--- src/rtl/counter_arbiter.sv ---
// Two-requester round-robin front end for a shared up/down/load/preset counter.
// Optional saturation guard: define COUNTER_ARB_SATGUARD_EN.
module counter_arbiter #(
   parameter int N = 8
) (
   input  logic         clk,
   input  logic         reset,
   input  logic         a_valid,
   input  logic [1:0]   a_op,
   input  logic [N-1:0] a_data,
   output logic         a_ready,
   input  logic         b_valid,
   input  logic [1:0]   b_op,
   input  logic [N-1:0] b_data,
   output logic         b_ready,
   output logic         cnt_en,
   output logic         cnt_up,
   output logic         cnt_down,
   output logic         cnt_load,
   output logic         cnt_preset,
   output logic [N-1:0] cnt_ldata,
   input  logic [N-1:0] cnt_value,
   input  logic         cnt_max,
   input  logic         cnt_min,
   output logic         rsp_valid,
   output logic         rsp_id,
   output logic [N-1:0] rsp_count,
   output logic         rsp_err
);

   typedef enum logic [1:0] {
      S_IDLE   = 2'd0,
      S_ISSUE  = 2'd1,
      S_SETTLE = 2'd2,
      S_RESP   = 2'd3
   } state_t;

   typedef enum logic [1:0] {
      OP_UP     = 2'b00,
      OP_DOWN   = 2'b01,
      OP_LOAD   = 2'b10,
      OP_PRESET = 2'b11
   } op_t;

   state_t       r_state;
   state_t       w_next;
   logic         r_last;      // 1: B was granted last, so A wins a tie
   logic [1:0]   r_op;
   logic [N-1:0] r_data;
   logic         r_id;
   logic         r_rsp_id;
   logic [N-1:0] r_rsp_count;
   logic         w_a_grant;
   logic         w_b_grant;
   logic         w_guard;

   // Reset gates the grants so ready stays low while reset is held.
   assign w_a_grant = reset && a_valid && (!b_valid || r_last);
   assign w_b_grant = reset && b_valid && (!a_valid || !r_last);

`ifdef COUNTER_ARB_SATGUARD_EN
   logic r_err;
   logic r_rsp_err;

   assign w_guard = (r_state == S_ISSUE) &&
                    (((r_op == OP_UP) && cnt_max) || ((r_op == OP_DOWN) && cnt_min));
   assign rsp_err = r_rsp_err;

   always_ff @(posedge clk or negedge reset) begin
      if (!reset) begin
         r_err     <= 1'b0;
         r_rsp_err <= 1'b0;
      end else begin
         if (r_state == S_ISSUE)  r_err     <= w_guard;
         if (r_state == S_SETTLE) r_rsp_err <= r_err;
      end
   end
`else
   logic w_unused;

   assign w_guard  = 1'b0;
   assign rsp_err  = 1'b0;
   assign w_unused = cnt_max | cnt_min;
`endif

   always_ff @(posedge clk or negedge reset) begin
      if (!reset) r_state <= S_IDLE;
      else        r_state <= w_next;
   end

   always_comb begin
      w_next     = r_state;
      a_ready    = 1'b0;
      b_ready    = 1'b0;
      cnt_en     = 1'b0;
      cnt_up     = 1'b0;
      cnt_down   = 1'b0;
      cnt_load   = 1'b0;
      cnt_preset = 1'b0;
      cnt_ldata  = '0;
      rsp_valid  = 1'b0;
      case (r_state)
         S_IDLE: begin
            a_ready = w_a_grant;
            b_ready = w_b_grant;
            if (w_a_grant || w_b_grant) w_next = S_ISSUE;
         end
         S_ISSUE: begin
            cnt_ldata = r_data;
            if (!w_guard) begin
               cnt_en = 1'b1;
               case (r_op)
                  OP_UP:   cnt_up     = 1'b1;
                  OP_DOWN: cnt_down   = 1'b1;
                  OP_LOAD: cnt_load   = 1'b1;
                  default: cnt_preset = 1'b1;
               endcase
            end
            w_next = S_SETTLE;
         end
         S_SETTLE: w_next = S_RESP;
         S_RESP: begin
            rsp_valid = 1'b1;
            w_next    = S_IDLE;
         end
         default: w_next = S_IDLE;
      endcase
   end

   always_ff @(posedge clk or negedge reset) begin
      if (!reset) begin
         r_last      <= 1'b1;
         r_op        <= 2'b00;
         r_data      <= '0;
         r_id        <= 1'b0;
         r_rsp_id    <= 1'b0;
         r_rsp_count <= '0;
      end else begin
         if ((r_state == S_IDLE) && (w_a_grant || w_b_grant)) begin
            r_id   <= w_b_grant;
            r_last <= w_b_grant;
            r_op   <= w_b_grant ? b_op   : a_op;
            r_data <= w_b_grant ? b_data : a_data;
         end
         // Response fields are separate from the command latch so they hold until the next RESP.
         if (r_state == S_SETTLE) begin
            r_rsp_count <= cnt_value;
            r_rsp_id    <= r_id;
         end
      end
   end

   assign rsp_id    = r_rsp_id;
   assign rsp_count = r_rsp_count;

endmodule
--- config.mk ---
export PLATFORM = ihp-sg13g2
export DESIGN_NAME = counter_arbiter
export DESIGN_NICKNAME = d
export VERILOG_FILES = /design/src/rtl/counter_arbiter.sv
export SDC_FILE = /design/constraint.sdc
export NUM_CORES = 1
export LEC_CHECK = 0
export ABC_AREA = 1
export BUFFER_PORTS_ARGS = -buffer_cell sg13g2_buf_4
export CORE_UTILIZATION = 45
export CTS_BUF_LIST = sg13g2_buf_2 sg13g2_buf_4 sg13g2_buf_8
export CTS_CLUSTER_DIAMETER = 120
export DETAILED_ROUTE_END_ITERATION = 10
export PLACE_DENSITY = 0.77
export SLEW_MARGIN = 20
export SYNTH_ARGS = -nofsm -noshare
export SYNTH_HDL_FRONTEND = slang
export SYNTH_SLANG_ARGS = --single-unit
--- constraint.sdc ---
create_clock -name clk -period 0.8 [get_ports clk]
set_input_delay 0.04 -clock clk [delete_from_list [all_inputs] [get_ports clk]]
set_output_delay 0.04 -clock clk [all_outputs]
set_load 0.03 [all_outputs]
==> reports/qor.tcl, run 1 <==
set qor(run_status) {complete, but fails checks}
set qor(violations) {negative setup slack}
set qor(timing.final.max_slew_violations) 0
set qor(routed-via-count) 1172
set qor(post_synthesis_net_count) 176
set qor(max_freq_ghz) 1.09
set qor(detail_route.wirelength.metal2_um) 2750
set qor(htree_levels) 2
set qor(tritoncts.num_buffers) 5
set qor(worstSetupStartpointType) {flip-flop}
set qor(num_io_pins) 60
set qor(routed_via_density) 5.01
set qor(max-vdd-ir-drop_mv) 14.9
set qor(tritoncts) {done}
set qor(layout.core_utilization) 0.786
set qor(floorplan.die_area_um2) 11200
set qor(synth_top_cells_by_area) {dfrbpq_1 50%, nand2_2 13%, nand2_1 9.3%, mux2_1 6.4%, nand3_1 4.8%}
set qor(post_synth.cell_area_avg_um2) 15.9
set qor(highest-signal-layer) {Metal4}
set qor(post-synth-top-area-fraction) 0.499
set qor(finish.net_count) 269
set qor(clk_pin_slew_worst_paths_ps) 50
set qor(detail_route.first_pass.iterations) 4
set qor(num-fill-cells) 190
set qor(synthDominantAreaCellType) {dfrbpq_1}
set qor(most_frequent_standard_cell_in_the_layout_excluding_fill_and_tap_cells) {buf_4}
set qor(drt_drc_violations_left) 0
set qor(final.period_utilization) 1.15
set qor(fanout_violations) 0
set qor(placementRows) 18
set qor(core-area_um2) 4800
set qor(drive_above_1_share) 0.564
set qor(antenna_found_initial) 0
set qor(power.static_leakage_nw) 109
set qor(die_height_um) 106
set qor(total_power_w) 0.00609
set qor(io_buffer_count) 56
set qor(totalNegativeSetupSlack_ps) -1760
set qor(final_worst_slack_ps) -119
set qor(worst-endpoint-arrival_ps) 880
set qor(wl_metal3_um) 2530
set qor(critPathCaptureType) {primary output}
set qor(ctsHoldBuffers) 0
set qor(sequential_element_share_of_the_synthesized_area) 0.499
set qor(route.antenna.remaining_nets) 0
set qor(globalRouteOverflowTotal) 0
set qor(drt-total-wl_um) 5370
set qor(worstPathMaxFanout) 4
set qor(timing.max_cap.violations) 0
set qor(antennaDiodeCount) 0
set qor(final_period_minus_worst_setup_slack_ps) 919
set qor(synthCells) 142
set qor(gr-usage-all-layers) 0.0688
set qor(place_ws_ps) -7.76
set qor(finalHoldWorstSlack_ps) 41.2
set qor(pin_count_of_the_biggest_net_entering_global_routing) 9
set qor(power_per_cell_area_nw_per_um2) 1610
set qor(max-clock-path-buffers) 2
set qor(timing.clock.skew_ps) 2.89
set qor(timing_worst_setup_path_type) {flip-flop to primary output}
set qor(yosysUniqueCellTypes) 22
set qor(timing.max_slew.rel_slack) 0.913
set qor(post_drt_wl_per_cell_um) 22.9
set qor(final_cell_mix) {46 x buf_4, 31 x nand2_2, 26 x nand2_1}
set qor(hold_viol_final) 0
set qor(cts.sink_count) 23
set qor(post_synth_instance_area_um2) 2260
set qor(number_of_endpoints_failing_setup_at_the_final_stage) 26
set qor(clk-insertion-delay-late_ps) 190
set qor(first_global_vias) 1330
set qor(cts.root.buffer_cell) {buf_4}
set qor(gp_congestion) 0.575
set qor(chipWidth_um) 106
set qor(count_of_state_elements_after_synthesis) 23
set qor(yosys_warnings) 1
set qor(worst_ep_required_time_ps) 760
set qor(route.metal4.wl_um) 86
set qor(dr.first_iter.drc_count) 43
set qor(tightestPinTransition_ps) 219
set qor(taps) 0
set qor(grt_first_pass_wirelength_um) 8380
set qor(start_util) 0.471
set qor(area_overhead_of_the_layout_relative_to_synthesis_pct) 67.1
set qor(detailedPlacementHpwl_um) 4130
set qor(holdCritPathClass) {primary input to flip-flop}
set qor(grt_setup_unrepaired) {yes}
-- layer usage --
metal,global-route usage,up-vias
Metal5,0,-
Metal3,0.114,11
Metal4,0.00263,0
Metal2,0.165,514
Metal1,-,647
-- worst max-delay path, stage by stage, from the launching register on --
cell and delay [ps]:
dfrbpq_2 210, inv_2 40, nor2_2 90, inv_4 50, buf_8 80, nor3_2 100, buf_8 110
-- per-stage QoR --
| step | cell area, um2 | std cells |
|---|---|---|
| after global routing | 3780 | 234 |
| after floorplan | 2290 | 142 |
| final | 3780 | 234 |
| after CTS | 3600 | 230 |
| after global placement | 3240 | 213 |
| after detailed placement | 3240 | 213 |
-- flip-flops by register name, summed over array words and instances, names as in the netlist --
signal     flops
r_state        2
r_op           2
r_data         8
rsp_id         1
rsp_count      8
r_id           1
r_last         1
-- where the power goes --
group          switching, W  internal (W)
logic               0.00134       0.00169
clock network      0.000256      0.000234
registers          0.000236       0.00232
total               0.00183       0.00425
-- cells in the mapped netlist --
library cell / instances
nand2_1: 29
nand2b_1: 1
mux2_1: 8
a21oi_1: 1
buf_1: 1
inv_1: 11
nor2_2: 1
dfrbpq_1: 23
buf_2: 3
buf_4: 1
inv_4: 1
inv_2: 2
nor2_1: 1
a21oi_2: 1
nand4_1: 1
buf_8: 1
nand2_2: 28
o21ai_1: 3
nor3_1: 4
nor2b_1: 8
tielo: 1
nand3_1: 12
-- final cells by class --
cell class | instances | area, um2 | share of cell area
Timing Repair Buffer | 92 | 1410 | 0.374
Tie cell | 1 | 7.26 | 0.00192
Multi-Input combinational cell | 98 | 1050 | 0.277
Sequential cell | 23 | 1130 | 0.299
Inverter | 14 | 102 | 0.0269
Clock buffer | 5 | 72.6 | 0.0192
Clock inverter | 1 | 5.44 | 0.00144
-- kinds of logic after synthesis --
group	count (synthesis)	synth area share
flops	23	0.499
mux	8	0.0643
simple gates	85	0.341
other cells	1	0.00321
buf+inv	20	0.0699
compound gates	5	0.0225
-- final timing paths --
| kind | start | slack (ps) | endpoint | cells after the start |
|---|---|---|---|---|
| min | cnt_value[1] | 40 | rsp_count[1] | 2 |
| max in group asynchronous | reset | 330 | rsp_count[3] | 3 |
| max | r_state[0] | -120 | cnt_down | 6 |
| min reg2reg | r_data[2] | 290 | r_data[2] | 2 |
| min in group asynchronous | reset | 180 | r_data[1] | 2 |
| max reg2reg | r_state[0] | -70 | r_data[0] | 9 |
-- timing repair --
item,in CTS,in global routing
setup buffers,12,8
pin swaps,14,3
resized for setup,25,25
endpoints found under the setup margin,22,34
Note: power is estimated with default switching activity, not from simulation.
==> run 2: changes to the inputs <==
- RECOVER_POWER: not set -> 100
- SKIP_CTS_REPAIR_TIMING: not set -> 1
==> reports/qor.tcl, run 2 (synthesized netlist as in run 1, its figures left out) <==
set qor(htree_levels) 2 ;# unchanged
set qor(tritoncts.num_buffers) 5 ;# unchanged
set qor(critical_path.startpoint) {r_state[0]} ;# unchanged
set qor(max_freq_ghz) 1.11 ;# was 1.09 GHz
set qor(die_height_um) 106 ;# unchanged
set qor(route.antenna.remaining_nets) 0 ;# unchanged
set qor(reg2reg_from) {r_state[0]} ;# unchanged
set qor(gp_congestion) 0.575 ;# unchanged
set qor(pwr-share-clk) 0.087 ;# was 0.081
set qor(first_global_vias) 1273 ;# was 1330
set qor(run_status) {complete, but fails checks} ;# unchanged
set qor(design_area_um2) 3560 ;# was 3780 um2
set qor(grt_setup_unrepaired) {yes} ;# unchanged
set qor(start_util) 0.471 ;# unchanged
set qor(drt_drc_violations_left) 0 ;# unchanged
set qor(ff2ff_setup_slack_ps) -70 ;# about the same
set qor(power.switching_fraction) 0.309 ;# was 0.301
set qor(hold_viol_final) 0 ;# unchanged
set qor(final_worst_slack_ps) -104 ;# was -119 ps
set qor(highest-signal-layer) {Metal4} ;# unchanged
set qor(timing.max_cap.violations) 0 ;# unchanged
set qor(number_of_endpoints_failing_setup_at_the_final_stage) 18 ;# was 26
set qor(violations) {negative setup slack} ;# unchanged
set qor(clk-insertion-delay-late_ps) 190 ;# about the same
set qor(p_sw_w) 0.00173 ;# was 0.00183 W
set qor(cts.root.buffer_cell) {buf_4} ;# unchanged
set qor(antenna_found_initial) 0 ;# unchanged
set qor(holdCritPathClass) {primary input to flip-flop} ;# unchanged
set qor(num_io_pins) 60 ;# unchanged
set qor(wl_metal3_um) 2580 ;# was 2530 um
set qor(reg2reg_depth) 7 ;# was 9
set qor(dr.first_iter.drc_count) 67 ;# was 43
set qor(routed_via_density) 5.08 ;# was 5.01
set qor(chipWidth_um) 106 ;# unchanged
set qor(taps) 0 ;# unchanged
set qor(worstPathMaxFanout) 4 ;# unchanged
set qor(seq_power_share) 0.455 ;# was 0.421
set qor(routed-via-count) 1188 ;# was 1172
set qor(fanout_violations) 0 ;# unchanged
set qor(final_cell_mix) {46 x buf_4, 33 x buf_1, 32 x nand2_2} ;# was 46 x buf_4, 31 x nand2_2, 26 x nand2_1
set qor(internal-power_w) 0.00387 ;# was 0.00425 W
set qor(totalNegativeSetupSlack_ps) -1160 ;# was -1760 ps
set qor(placementRows) 18 ;# unchanged
set qor(timing_worst_setup_path_type) {flip-flop to primary output} ;# unchanged
set qor(worstSetupStartpointType) {flip-flop} ;# unchanged
set qor(timing.clock.skew_ps) 2.82 ;# was 2.89 ps
set qor(finish.net_count) 269 ;# unchanged
set qor(rr_endpoint) {r_last} ;# was r_data[0]
set qor(post_drt_wl_per_cell_um) 22.6 ;# was 22.9 um
set qor(tightestPinTransition_ps) 220 ;# was 219 ps
set qor(total_power_w) 0.00560 ;# was 0.00609 W
set qor(worst-endpoint-arrival_ps) 860 ;# was 880 ps
set qor(detail_route.wirelength.metal2_um) 2650 ;# was 2750 um
set qor(most_frequent_standard_cell_in_the_layout_excluding_fill_and_tap_cells) {buf_4} ;# unchanged
set qor(worstSetupEndpoint) {cnt_preset} ;# was cnt_down
set qor(cts.sink_count) 23 ;# unchanged
set qor(pin_count_of_the_biggest_net_entering_global_routing) 9 ;# unchanged
set qor(max-clock-path-buffers) 2 ;# unchanged
set qor(drt-total-wl_um) 5280 ;# was 5370 um
set qor(globalRouteOverflowTotal) 0 ;# unchanged
set qor(detailedPlacementHpwl_um) 4130 ;# unchanged
set qor(area_overhead_of_the_layout_relative_to_synthesis_pct) 57.4 ;# was 67.1%
set qor(gr-usage-all-layers) 0.0638 ;# was 0.0688
set qor(final_period_minus_worst_setup_slack_ps) 904 ;# was 919 ps
set qor(antennaDiodeCount) 0 ;# unchanged
set qor(detail_route.first_pass.iterations) 4 ;# unchanged
set qor(clk_pin_slew_worst_paths_ps) 50 ;# about the same
set qor(critPathCaptureType) {primary output} ;# unchanged
set qor(power.static_leakage_nw) 113 ;# was 109 nW
set qor(route.metal4.wl_um) 40 ;# was 86 um
set qor(floorplan.die_area_um2) 11200 ;# unchanged
set qor(worst_ep_required_time_ps) 760 ;# about the same
set qor(max-vdd-ir-drop_mv) 17.8 ;# was 14.9 mV
set qor(drive_above_1_share) 0.500 ;# was 0.564
set qor(core-area_um2) 4800 ;# unchanged
set qor(final.period_utilization) 1.13 ;# was 1.15
set qor(grt_first_pass_wirelength_um) 7750 ;# was 8380 um
set qor(timing.final.max_slew_violations) 0 ;# unchanged
set qor(power_per_cell_area_nw_per_um2) 1570 ;# was 1610 nW/um2
set qor(io_buffer_count) 56 ;# unchanged
set qor(num-fill-cells) 217 ;# was 190
set qor(tritoncts) {done} ;# unchanged
set qor(power_frac_comb) 0.457 ;# was 0.499
set qor(placement.cell_area_um2) 3240 ;# unchanged
set qor(timing.max_slew.rel_slack) 0.912 ;# was 0.913
[run 2: power by group through the flow]
stage / clock (W) / combinational (W) / sequential [W]
after floorplan: 0 / 0.00118 / 0.00272
after global routing: 0.000542 / 0.00275 / 0.00260
final: 0.000489 / 0.00256 / 0.00255
after CTS: 0.000503 / 0.00232 / 0.00254
after global placement: 0 / 0.00227 / 0.00253
after detailed placement: 0 / 0.00231 / 0.00256
[run 2: worst min path at each step]
stage / startpoint / end / slack (ps) / depth (start not counted)
6_report: cnt_value[1] / rsp_count[1] / 40 / 2
5_1_grt: cnt_value[5] / rsp_count[5] / 30 / 2
4_1_cts: cnt_value[1] / rsp_count[1] / 40 / 2
3_5_place_dp: cnt_value[1] / rsp_count[1] / 240 / 2
3_3_place_gp: cnt_value[7] / rsp_count[7] / 240 / 2
2_1_floorplan: reset / r_data[0] / 140 / 0
[run 2: final cells by class]
| type | count | area [um2] | area share |
|---|---|---|---|
| Inverter | 14 | 98.0 | 0.0276 |
| Tie cell | 1 | 7.26 | 0.00204 |
| Sequential cell | 23 | 1130 | 0.318 |
| Multi-Input combinational cell | 98 | 1030 | 0.290 |
| Clock inverter | 1 | 5.44 | 0.00153 |
| Clock buffer | 5 | 72.6 | 0.0204 |
| Timing Repair Buffer | 92 | 1210 | 0.340 |
[run 2: routing by layer]
layer | global-route usage | vias up
Metal5 | 0 | -
Metal4 | 0 | 0
Metal1 | - | 647
Metal3 | 0.113 | 13
Metal2 | 0.145 | 528
[run 2: worst max-delay path, cell delays in order, from the launching register on]
cell,delay (ps)
dfrbpq_2,210
inv_2,40
nor2_2,70
inv_2,50
buf_4,90
nor3_2,120
buf_8,110
[run 2: per-stage QoR]
| stage | worst slack [ps] | util | hold WS, ps | std cells |
|---|---|---|---|---|
| floorplan | -80.8 | - | 137 | 142 |
| global placement | 4.01 | 0.675 | 238 | 213 |
| detailed placement | -7.76 | 0.675 | 237 | 213 |
| CTS | -159 | 0.692 | 36.0 | 219 |
| global route | -176 | 0.741 | 32.9 | 234 |
| finish | -104 | 0.741 | 40.0 | 234 |
